===== config.mk =====
export PLATFORM = asap7
export DESIGN_NAME = radix8_mul_seq
export DESIGN_NICKNAME = d
export VERILOG_FILES = /design/src/rtl/radix8_mul_seq.sv
export SDC_FILE = /design/constraint.sdc
export NUM_CORES = 1
export LEC_CHECK = 0
export BUFFER_PORTS_ARGS = -buffer_cell BUFx2_ASAP7_75t_R
export CORE_UTILIZATION = 45
export CORNER = TC
export DETAILED_ROUTE_END_ITERATION = 16
export GPL_ROUTABILITY_DRIVEN = 0
export PLACE_DENSITY_LB_ADDON = 0.2
export SYNTH_ARGS = -nofsm -noshare
export SYNTH_HDL_FRONTEND = slang
export SYNTH_SLANG_ARGS = --single-unit

===== constraint.sdc =====
# times in ps, capacitances in fF
create_clock -name clk -period 230 [get_ports clk]
set_input_delay 11.5 -clock clk [delete_from_list [all_inputs] [get_ports clk]]
set_output_delay 11.5 -clock clk [all_outputs]
set_load 1 [all_outputs]

===== src/rtl/radix8_mul_seq.sv =====
// ---------------------------------------------------------------------------
// radix8_mul_seq
//   Sequencer in front of the CSA radix-8 sequential multiplier. It takes
//   operand pairs on a valid/ready interface and holds them stable for the
//   whole multiply. It pulses the multiplier's load input, then counts the
//   fixed iteration latency. It captures the 2N-bit product on the one edge
//   where that product is valid, and presents it through a one-entry holding
//   register with a valid/ready handshake.
//
// Ports
//   clk        rising-edge clock
//   rst        synchronous, active-low reset
//   in_valid   operand pair valid
//   in_ready   sequencer can accept an operand pair
//   in_a       signed multiplicand (N)
//   in_x       signed multiplier (N)
//   mul_load   registered load/reset to the multiplier (active high)
//   mul_a      registered multiplicand to the multiplier (N)
//   mul_x      registered multiplier operand to the multiplier (N)
//   mul_p      multiplier product (2N)
//   out_valid  result valid
//   out_ready  downstream accepts result
//   out_p      signed product (2N)
//   busy       high while a multiply is in flight (LOAD or RUN)
//
// state  | meaning
// -------+------------------------------------------------------------------
// S_IDLE | multiplier held in load; waiting for an operand pair
// S_LOAD | one cycle with the new mul_x present so the multiplier loads it
// S_RUN  | multiplier iterating; run_cnt counts up to the capture edge
// ---------------------------------------------------------------------------
module radix8_mul_seq #(
    parameter int N       = 32,
    parameter int ITER    = (N + 3) / 3,
    parameter int CAP_DLY = ITER + 2
) (
    input  logic             clk,
    input  logic             rst,
    input  logic             in_valid,
    output logic             in_ready,
    input  logic [N-1:0]     in_a,
    input  logic [N-1:0]     in_x,
    output logic             mul_load,
    output logic [N-1:0]     mul_a,
    output logic [N-1:0]     mul_x,
    input  logic [2*N-1:0]   mul_p,
    output logic             out_valid,
    input  logic             out_ready,
    output logic [2*N-1:0]   out_p,
    output logic             busy
);

    localparam int            CW       = $clog2(CAP_DLY + 1);
    localparam logic [CW-1:0] CNT_LAST = CW'(CAP_DLY - 1);

    typedef enum logic [1:0] {
        S_IDLE = 2'd0,
        S_LOAD = 2'd1,
        S_RUN  = 2'd2
    } state_t;

    state_t           state, state_nxt;
    logic [CW-1:0]    run_cnt, run_cnt_nxt;
    logic [N-1:0]     mul_a_nxt, mul_x_nxt;
    logic [2*N-1:0]   out_p_nxt;
    logic             out_valid_nxt;
    logic             mul_load_nxt;

    always_ff @(posedge clk) begin
        if (!rst) begin
            state     <= S_IDLE;
            run_cnt   <= '0;
            mul_a     <= '0;
            mul_x     <= '0;
            out_p     <= '0;
            out_valid <= 1'b0;
            mul_load  <= 1'b1;
        end else begin
            state     <= state_nxt;
            run_cnt   <= run_cnt_nxt;
            mul_a     <= mul_a_nxt;
            mul_x     <= mul_x_nxt;
            out_p     <= out_p_nxt;
            out_valid <= out_valid_nxt;
            mul_load  <= mul_load_nxt;
        end
    end

    always_comb begin
        state_nxt   = state;
        run_cnt_nxt = run_cnt;
        mul_a_nxt   = mul_a;
        mul_x_nxt   = mul_x;
        out_p_nxt   = out_p;
        // A held result drains on any edge where downstream is ready.
        out_valid_nxt = out_valid && !out_ready;
        in_ready      = (state == S_IDLE) && (!out_valid || out_ready);
        busy          = (state != S_IDLE);

        case (state)
            S_IDLE: begin
                if (in_valid && in_ready) begin
                    mul_a_nxt = in_a;
                    mul_x_nxt = in_x;
                    state_nxt = S_LOAD;
                end
            end
            S_LOAD: begin
                run_cnt_nxt = '0;
                state_nxt   = S_RUN;
            end
            S_RUN: begin
                // The multiplier cannot stall, so mul_p is taken on exactly
                // this edge; the holding register is already empty because
                // acceptance required the previous result to drain.
                if (run_cnt == CNT_LAST) begin
                    out_p_nxt     = mul_p;
                    out_valid_nxt = 1'b1;
                    run_cnt_nxt   = '0;
                    state_nxt     = S_IDLE;
                end else begin
                    run_cnt_nxt = run_cnt + CW'(1);
                end
            end
            default: begin
                state_nxt = S_IDLE;
            end
        endcase

        // Registered so the multiplier's asynchronous reset never glitches.
        mul_load_nxt = (state_nxt != S_RUN);
    end

endmodule

After elaboration in Yosys (flattened, before gate mapping). Cells that the tools add are included.

Register bits: 136.

Add/subtract/negate cells: 1. Equality and inequality tests: 4. Muxes and demuxes: 7. Reductions and logical operators: 11.

Operator list (count): 4-bit case mux with 2 select lines (1); 2-bit case mux with 3 select lines (1); 4-bit by 1-bit adder with 4-bit output, second input constant (1); 4-bit == test, second input constant (1); 2-bit 2-to-1 mux (2); 4-bit 2-to-1 mux (1); 2-bit AND reduction (2); 2-bit nonzero test (2); 1-bit logical AND (3); 2-bit by 1-bit == test with 1-bit output, second input constant (1); 2-bit == test, second input constant (1); 1-bit zero test (2); 2-bit zero test (1); 1-bit 2-to-1 mux (2); 2-bit != test, second input constant (1); 1-bit logical OR (1).

Logic depth before layout (Yosys ltp). Gate-level depths: netlist of the first run.

Depth in word-level cells: 7. Gate-level depth with buffers: 7. Mapped depth without buffers: 4.

Worst setup path before layout of the first run. Ideal clock, no wire load.

Kind: register to register. Start point: register run_cnt[2]. End point: register out_p[10]. Library setup time: 20.1 ps. Arrival time: 231.1 ps. Path slack: -21.2 ps. Stages on the path, launching flop included: 7. Buffers on the path: 2. Period minus slack after synthesis: 251.2 ps. Cell sequence: DFFHQNx1 OR2x2 OR4x2 BUFx12f BUFx12f NAND2x1 OA211x2.

Word-level cells in the longest chain between the ends: 2.

Ends and longest elaborated chain: from (decl) (RTL line 63) `logic [CW-1:0] run_cnt, run_cnt_nxt;`; from (signal assigned) (RTL line 80) `run_cnt <= run_cnt_nxt;`; 4-bit == test (RTL line 116) `if (run_cnt == CNT_LAST) begin`; 2-bit AND reduction (no source line); to (signal assigned) (RTL line 83) `out_p <= out_p_nxt;`; to (decl) (RTL line 49) `output logic [2*N-1:0] out_p,`.

Every way passes these cells. A chain may end at the register's enable or synchronous reset.

Worst setup path after layout of the first run.
Start point: register state[1]. End point: register mul_x[6].

Word-level cells in the longest chain between the ends: 4.

Ends and longest elaborated chain: from (decl) (RTL line 62) `state_t state, state_nxt;`; from (signal assigned) (RTL line 79) `state <= state_nxt;`; 2-bit zero test * (RTL line 97, 100); 1-bit logical AND (RTL line 97) `in_ready = (state == S_IDLE) && (!out_valid || out_ready);`; 1-bit logical AND (RTL line 102) `if (in_valid && in_ready) begin`; 2-bit AND reduction (no source line) *; to (signal assigned) (RTL line 82) `mul_x <= mul_x_nxt;`; to (decl) (RTL line 45) `output logic [N-1:0] mul_x,`.

Every way passes the cells marked *; elsewhere a longest branch is shown, timed or not.

==> results of run 1 <==
-- worst min path at each step --
| stage | from | endpoint | depth (start not counted) |
|---|---|---|---|
| finish | out_ready | out_valid$_SDFF_PN0_ | 6 |
| global route | out_ready | out_valid$_SDFF_PN0_ | 6 |
| CTS | mul_p[14] | out_p[14]$_SDFFE_PN0P_ | 2 |
| detailed placement | out_ready | out_valid$_SDFF_PN0_ | 3 |
| global placement | out_ready | out_valid$_SDFF_PN0_ | 3 |
| floorplan | out_ready | out_valid$_SDFF_PN0_ | 2 |
-- cells in the final DEF (no fill, tap or decap), types with 2 or more instances in the layout --
cell,netlist,final
AND2x2,6,6
AND3x1,4,4
AND4x1,2,2
AO21x1,67,67
BUFx10,0,22
BUFx12f,7,20
BUFx2,31,658
BUFx24,0,2
BUFx3,1,17
BUFx4,0,2
BUFx4f,6,4
BUFx6f,7,24
DFFHQNx1,136,136
INVx1,136,135
INVx3,1,4
NAND2x1,66,23
NAND2x2,1,45
NOR2x1,2,2
OA211x2,130,130
OA21x2,4,4
OAI21x1,2,2
-- layer usage --
metal / global-route usage, % / vias to the layer above
M1: - / 3401
M2: 24.33 / 4668
M3: 23.11 / 817
M4: 6.293 / 146
M5: 4.253 / 0
M6: 0 / 0
M7: 0 / -
-- registers in the layout (all words and copies together), names as in the netlist --
| register | cells |
|---|---|
| out_p | 64 |
| mul_a | 32 |
| mul_x | 32 |
| run_cnt | 4 |
| state | 2 |
| mul_load | 1 |
| out_valid | 1 |
-- power by group through the flow --
stage	Combinational, µW	Clock [µW]	Sequential, µW
final	392	746	757
after CTS	315	743	757
after global placement	233	0	777
after global routing	405	767	758
after detailed placement	236	0	777
after floorplan	157	0	776
-- cell type report --
type                            instances  area (µm²)  area share [%]
Clock buffer                           28       5.234           3.596
Clock inverter                          3      0.2479          0.1703
Inverter                              137       6.051           4.157
Multi-Input combinational cell        293       32.51           22.34
Sequential cell                       136       39.66           27.24
Tap cell                               98       2.858           1.963
Timing Repair Buffer                  721       59.01           40.53
-- critical path, stage by stage (launching register included) --
cell and delay, ps:
DFFHQNx1 56, BUFx6f 23, OA211x2 43, BUFx4f 29, BUFx12f 24, AO21x1 32
OA211x2 37
-- metrics by stage --
stage | setup slack [ps] | instance area, µm²
after floorplan | -18.37 | 81.79
after global placement | -13.64 | 100.7
after detailed placement | -16.17 | 100.7
after CTS | -27.95 | 126.9
after global routing | -43.31 | 145.6
final | -34.81 | 145.6
-- timing repair --
action,CTS,global route
setup buffers,15,10
hold buffers,204,188
endpoints found under the hold margin,136,136
pin swaps,23,39
gates cloned,16,7
endpoints found under the setup margin,128,131
resized for setup,72,76
-- kinds of logic after synthesis --
logic type,Yosys count,synth area share [%]
XOR/XNOR,2,0.3938
buffers and inverters,189,14.64
AND/OR/NAND/NOR,85,9.309
flip-flops,136,48.69
AO/OA/AOI/OAI,205,26.96
==> flow_summary.toml, run 1 <==
[run_status]
status = "complete, but fails checks"
violations = "negative setup slack"

[grt]
grt_pass1_vias = 7620
grt_overflow_total = 0
grt_pass1_wl_mm = 3.676
grt_util_all_layers_pct = 11.83
grt_max_degree = 74

[sta]
rsz0062_at_grt = "yes"
period_needed_ps = 264.8
drv_slew = 0
period_share_pct = 115.1
finalHoldViolCount = 0
fmax_mhz = 3776
finalSetupTns_ps = -3120
clock_skew_ps = 5.164
max-slew-margin-rel_pct = 65.80
hold_slack_ps = 5.920
setup_viol = 131
setup_slack_ps = -34.81
worstMarginPinSlew_ps = 109.4

[worst_setup_path]
worstReg2RegStart = "state[1]$_SDFF_PN0_"
crit_type = "reg -> reg"
crit_path_start_kind = "flop"
rrSetupSlack_ps = -35
worst_ep_required_time_ps = 306
cp-startpoint = "state[1]$_SDFF_PN0_"
cp_max_fo = 40
worst_r2r_endpoint = "mul_x[6]$_SDFFE_PN0P_"
end_kind = "flop"
crit_path_end = "mul_x[6]$_SDFFE_PN0P_"
worstRegToRegCells = 6
crit_arrival_ps = 341

[yosys]
synth_commonest_cells = "136 x DFFHQNx1, 136 x INVx1, 130 x OA211x2"
synth-seq-cells = 136
yosys_warnings = 1
synth_cells = 617
ys.flop_type = "DFFHQNx1"
synth_nets = 749
netlist_area_um2 = 81.44
avgSynthCellArea_um2 = 0.1320
yosysSeqAreaShare_pct = 48.69
yosys.area.top_type = "DFFHQNx1"
ys_async_sr_fraction_pct = 0
yosysTopAreaCellShare_pct = 48.69
synth_cell_types = 26
synth_area_leaders = "DFFHQNx1 49%, OA211x2 19%, INVx1 7.3%"

[floorplan]
dieArea_um2 = 238.8
core_um2 = 177.2
initial_core_util_pct = 45.97
io_pins = 264
rows = 49
die_h_um = 15.45
die_w_um = 15.45

[clock_tree]
cts_tree = "built"
htreeDepth = 4
cts_buffer_depth = 2
ctsRootBufferMaster = "BUFx4"
cts_made_buffers = 17
clkTransAtPathRegs_ps = 15
clk_latency_ps = 83
clock-sinks = 136

[power]
power_uw = 1896
p_switching_uw = 442.0
power_frac_seq_pct = 39.9
pwr_density_cell_nw_per_um2 = 13020
clock_power_share_pct = 39.4
intPower_uw = 1454
p_sw_share_pct = 23.32
max-vdd-ir-drop_uv = 6499
power_frac_comb_pct = 20.7
power_leakage_uw = 0.1580

[place]
placed_cells = 950
hpwl_mm = 1.430
port_buffers = 263

[routing]
routed_wl_mm = 2.960
drt_iter0_drc = 277
m2_length_um = 917
wl_m3_mm = 1.517
dr_wl_m4_um = 377
post_drt_wl_per_cell_um = 2.090
vias = 9032
drt_first_pass_iters = 4
top_layer_used = "M5"
drt.antenna.violating_nets = 0
drcViolationCount = 0
via_per_inst = 6.379

[layout]
nFillCells = 598
layout.nets = 1438
utilization_pct = 82.16
finalNonFillerCells = 1416
area_growth_pct = 78.73
num_antenna_cells = 0
layout-drive-gt1-share_pct = 71.55

[job]
cap_violations = 0

[hold_path]
hold_class = "in -> reg"
No activity file was read; power rests on OpenSTA's default activity.
==> run 2, diff against run 1 <==
--- a/config.mk
+++ b/config.mk
@@ -8,9 +8,11 @@
 export BUFFER_PORTS_ARGS = -buffer_cell BUFx2_ASAP7_75t_R
 export CORE_UTILIZATION = 45
 export CORNER = TC
+export CTS_CLUSTER_SIZE = 20
 export DETAILED_ROUTE_END_ITERATION = 16
 export GPL_ROUTABILITY_DRIVEN = 0
 export PLACE_DENSITY_LB_ADDON = 0.2
 export SYNTH_ARGS = -nofsm -noshare
 export SYNTH_HDL_FRONTEND = slang
 export SYNTH_SLANG_ARGS = --single-unit
+export TNS_END_PERCENT = 1
==> flow_summary.toml, run 2 (same netlist as run 1, synthesis figures left out) <==
[worst_setup_path]
path_cells = "OR2x2, OR4x2, BUFx10, BUFx3, OA211x2"
crit_type = "reg -> reg"
end_kind = "flop"
worst_r2r_endpoint = "out_p[56]$_SDFFE_PN0P_"
crit_path_start_kind = "flop"
worstRegToRegCells = 5
slowest_delay_ps = 59
rrSetupSlack_ps = -23
cp_max_fo = 33
worstReg2RegStart = "run_cnt[2]$_SDFFE_PN0P_"
critPathSlowestCell = "OR4x2"
worst_ep_required_time_ps = 304
crit_arrival_ps = 327

[power]
pwr_density_cell_nw_per_um2 = 13630
max-vdd-ir-drop_uv = 5383
power_leakage_uw = 0.1323

[floorplan]
rows = 49
io_pins = 264
core_um2 = 177.2
initial_core_util_pct = 45.97
die_w_um = 15.45
die_h_um = 15.45
dieArea_um2 = 238.8

[hold_path]
hold_path_end = "out_valid$_SDFF_PN0_"
hold_class = "in -> reg"
min_from = "out_ready"
hold_depth = 6

[sta]
period_needed_ps = 252.9
fmax_mhz = 3955
finalHoldViolCount = 0
rsz0062_at_grt = "yes"
max-slew-margin-rel_pct = 71.68
drv_slew = 0
setup_viol = 128
setup_slack_ps = -22.86
worstMarginPinSlew_ps = 90.61
period_share_pct = 109.9
clock_skew_ps = 4.252

[place]
port_buffers = 263
hpwl_mm = 1.411
place_area_um2 = 100.3

[routing]
vias = 8526
top_layer_used = "M5"
dr_wl_m4_um = 328
drt.antenna.violating_nets = 0
m2_length_um = 822
post_drt_wl_per_cell_um = 1.854
drcViolationCount = 0
routed_wl_mm = 2.547
drt_first_pass_iters = 4
wl_m3_mm = 1.245
drt_iter0_drc = 242
via_per_inst = 6.205

[grt]
grt_util_all_layers_pct = 10.83
grt_overflow_total = 0
grt_pass1_wl_mm = 3.405
grt_max_degree = 61
grt_pass1_vias = 7279

[layout]
num_antenna_cells = 0
reg_top3 = "out_p (64), mul_a (32), mul_x (32)"
largest_register = "out_p"
design_area_um2 = 134.7
utilization_pct = 76.00
layout-drive-gt1-share_pct = 67.16
layout.nets = 1396
area_growth_pct = 65.34
layout_commonest_cell = "BUFx2"
layout_common_cells = "652 x BUFx2, 136 x INVx1, 136 x DFFHQNx1"
largest_reg_flops = 64

[clock_tree]
clock-sinks = 136
cts_buffer_depth = 2
cts_tree = "built"
clk_latency_ps = 82
cts_made_buffers = 17
clkTransAtPathRegs_ps = 15
htreeDepth = 4
ctsRootBufferMaster = "BUFx4"

[run_status]
status = "complete, but fails checks"
violations = "negative setup slack"

[job]
cap_violations = 0
-- run 2: changes by cell type in the layout (fill, tap and decap cells not counted), sizes merged --
cell,before,now
BUF,749,703
INV,140,145
NAND2,68,67
-- run 2: per-layer routing --
metal  global-route usage [%]  up-vias
M5                      5.066        0
M3                      19.77      719
M7                          0        -
M6                          0        0
M2                      23.33     4345
M1                          -     3316
M4                      5.282      146
-- run 2: where the power goes --
group	internal [µW]	switching [µW]	total, µW
clock	433	287	719
sequential	747	9.92	757
combinational	218	141	359
total	1400	438	1830
-- run 2: worst max path at each step --
stage | from | end | slack [ps]
2_1_floorplan | run_cnt[2]$_SDFFE_PN0P_ | out_p[10]$_SDFFE_PN0P_ | -18
3_3_place_gp | state[1]$_SDFF_PN0_ | out_p[54]$_SDFFE_PN0P_ | -13
3_5_place_dp | run_cnt[2]$_SDFFE_PN0P_ | out_p[49]$_SDFFE_PN0P_ | -17
4_1_cts | state[1]$_SDFF_PN0_ | in_ready | -23
5_1_grt | run_cnt[2]$_SDFFE_PN0P_ | out_p[56]$_SDFFE_PN0P_ | -29
6_report | run_cnt[2]$_SDFFE_PN0P_ | out_p[56]$_SDFFE_PN0P_ | -23
-- run 2: through the flow --
stage          power, µW  setup TNS [ps]  setup WS (ps)  hold WS [ps]  instances
4_1_cts             1774          -925.3         -22.76        -40.78       1182
3_3_place_gp        1007          -715.2         -13.38         43.47        951
5_1_grt             1875           -2212         -29.28        0.9364       1374
6_report            1835           -1344         -22.86         4.707       1374
2_1_floorplan      929.0           -1083         -18.37         25.42        617
3_5_place_dp        1010          -805.3         -16.63         43.88        951
-- run 2: critical path: cells and delay by family (launching register included) --
kind	cells	cell delay, ps
AOI/OAI and AO/OA	1	30
DFF	1	53
buffers and inverters	2	67
and+or+nand+nor	2	87
-- run 2: repair_timing --
item,4_1_cts,5_1_grt
resized for setup,9,1
setup buffers,2,0
pin swaps,29,11
endpoints found under the setup margin,115,131
hold endpoints to repair,130,130
hold buffers,198,192
-- run 2: final cells by class --
class,count,area [µm²]
clock inverters,8,0.6707
fillers,700,42.52
clock buffers,23,4.651
repair buffers,680,50.94
multi-input cells,292,29.86
well taps,98,2.858
inverters,137,6.022
flip-flops and latches,136,39.66
==> run 3, diff against run 2 <==
--- a/config.mk
+++ b/config.mk
@@ -5,8 +5,9 @@
 export SDC_FILE = /design/constraint.sdc
 export NUM_CORES = 1
 export LEC_CHECK = 0
+export ABC_CLOCK_PERIOD_IN_PS = 250
 export BUFFER_PORTS_ARGS = -buffer_cell BUFx2_ASAP7_75t_R
-export CORE_UTILIZATION = 45
+export CORE_UTILIZATION = 50
 export CORNER = TC
 export CTS_CLUSTER_SIZE = 20
 export DETAILED_ROUTE_END_ITERATION = 16
==> constraint.sdc (replaced) <==
# times in ps, capacitances in fF
create_clock -name clk -period 250 [get_ports clk]
set_input_delay 12.5 -clock clk [delete_from_list [all_inputs] [get_ports clk]]
set_output_delay 12.5 -clock clk [all_outputs]
set_load 1 [all_outputs]
==> flow_summary.toml, run 3 (same netlist as run 1, synthesis figures left out) <==
[run_status]
status = "complete, but fails checks"
violations = "negative setup slack"

[routing]
drcViolationCount = 0
via_per_inst = 6.476
dr_wl_m4_um = 455
drt_iter0_drc = 252
vias = 8859
drt_first_pass_iters = 4
m2_length_um = 859
post_drt_wl_per_cell_um = 2.112
drt.antenna.violating_nets = 0
routed_wl_mm = 2.889
wl_m3_mm = 1.429

[sta]
fmax_mhz = 3762
setup_slack_ps = -15.79
max-slew-margin-rel_pct = 66.67
worstMarginPinSlew_ps = 106.7
drv_slew = 0
finalHoldViolCount = 0
rsz0062_at_grt = "yes"
period_needed_ps = 265.8
setup_viol = 63
period_share_pct = 106.3
finalSetupTns_ps = -358.1
clock_skew_ps = 5.993

[layout]
layout-drive-gt1-share_pct = 67.24
reg_top3 = "out_p (64), mul_a (32), mul_x (32)"
largest_reg_flops = 64
area_growth_pct = 64.91
num_antenna_cells = 0
largest_register = "out_p"
layout_common_cells = "659 x BUFx2, 136 x INVx1, 136 x DFFHQNx1"
design_area_um2 = 134.3
nFillCells = 501
layout.nets = 1395
layout_commonest_cell = "BUFx2"

[power]
power_frac_seq_pct = 41.3
power_frac_comb_pct = 20.1
clock_power_share_pct = 38.5
max-vdd-ir-drop_uv = 5557
power_leakage_uw = 0.1320
p_sw_share_pct = 23.89
p_switching_uw = 403.0
pwr_density_cell_nw_per_um2 = 12560
intPower_uw = 1283
power_uw = 1687

[floorplan]
die_w_um = 14.76
rows = 46
dieArea_um2 = 217.9
io_pins = 264
core_um2 = 157.6
initial_core_util_pct = 51.67
die_h_um = 14.76

[worst_setup_path]
end_kind = "flop"
crit_family = "simple AND/OR/NAND/NOR gates"
crit_arrival_ps = 335
critPathSlowestCell = "DFFHQNx1"
path_cells = "OR2x2, OR4x2, BUFx24, NAND2x1, OA211x2"
slowest_delay_ps = 56
crit_path_start_kind = "flop"
cp_max_fo = 62
cp.buffers_inverters = 1
worst_ep_required_time_ps = 319
crit_type = "reg -> reg"

[grt]
grt_pass1_vias = 7252
grt_overflow_total = 0
grt_util_all_layers_pct = 12.34
grt_max_degree = 76
grt_pass1_wl_mm = 3.459

[place]
place_area_um2 = 99.90
hpwl_mm = 1.414
dp_slack_ps = -1.875
port_buffers = 263

[job]
cap_violations = 0

[clock_tree]
clk_latency_ps = 84
ctsRootBufferMaster = "BUFx4"
clock-sinks = 136
clkTransAtPathRegs_ps = 15
htreeDepth = 4
cts_made_buffers = 17
cts_tree = "built"
cts_buffer_depth = 2

[hold_path]
hold_class = "in -> reg"
## run 3: cell types whose count changed in the layout (fill, tap and decap cells not counted), sizes merged
cell / previous run / this run
BUF: 703 / 706
INV: 145 / 142
## run 3: area by class of cell
cell class / count / area [µm²] / share of cell area (%)
timing repair buffer: 679 / 50.86 / 37.86
clock buffer: 27 / 4.811 / 3.582
clock inverter: 5 / 0.3645 / 0.2714
inverter: 137 / 6.022 / 4.483
tap: 92 / 2.683 / 1.997
sequential: 136 / 39.66 / 29.53
multi-input combinational: 292 / 29.92 / 22.28
## run 3: repair_timing
item                                    4_1_cts  5_1_grt
resized for setup                             2        7
endpoints found under the setup margin       15       92
pin swaps                                     1        4
hold buffers                                197      195
hold endpoints to repair                    134      123
setup buffers                                 2        2
## run 3: power groups by stage
stage | registers (µW) | logic [µW] | clock network (µW)
after floorplan | 714 | 141 | 0
after global placement | 715 | 211 | 0
after detailed placement | 715 | 214 | 0
after CTS | 696 | 271 | 646
after global routing | 697 | 351 | 668
final | 697 | 340 | 650
## run 3: path summary, 6_finish.rpt
path | start | to | slack (ps) | cells after the start
worst max-delay path | state[1]$_SDFF_PN0_ | out_p[38]$_SDFFE_PN0P_ | -16 | 5
worst min-delay path | out_ready | out_valid$_SDFF_PN0_ | 5 | 6
worst max register to register | state[1]$_SDFF_PN0_ | out_p[38]$_SDFFE_PN0P_ | -16 | 5
worst min register to register | out_p[43]$_SDFFE_PN0P_ | out_p[43]$_SDFFE_PN0P_ | 83 | 2
## run 3: worst min-delay path, cell delays in order
cell and delay, ps:
BUFx2 13, BUFx2 15, BUFx2 17, BUFx2 18, OAI21x1 8, AND2x2 18
## run 3: per-layer routing
layer / vias up / track usage [%] / share of wire (%)
M2: 4496 / 25.14 / 30
M3: 888 / 23.71 / 49
M6: 0 / 0 / 0
M7: - / 0 / 0
M4: 160 / 7.508 / 16
M1: 3315 / - / -
M5: 0 / 4.324 / 5.0
## run 3: per-stage QoR
stage / cells / hold WS, ps / util, %
final: 1368 / 4.999 / 85.22
after floorplan: 617 / 26.42 / -
after CTS: 1171 / -39.11 / 75.93
after detailed placement: 940 / 46.47 / 63.39
after global routing: 1368 / 1.240 / 85.22
after global placement: 940 / 45.71 / 63.39
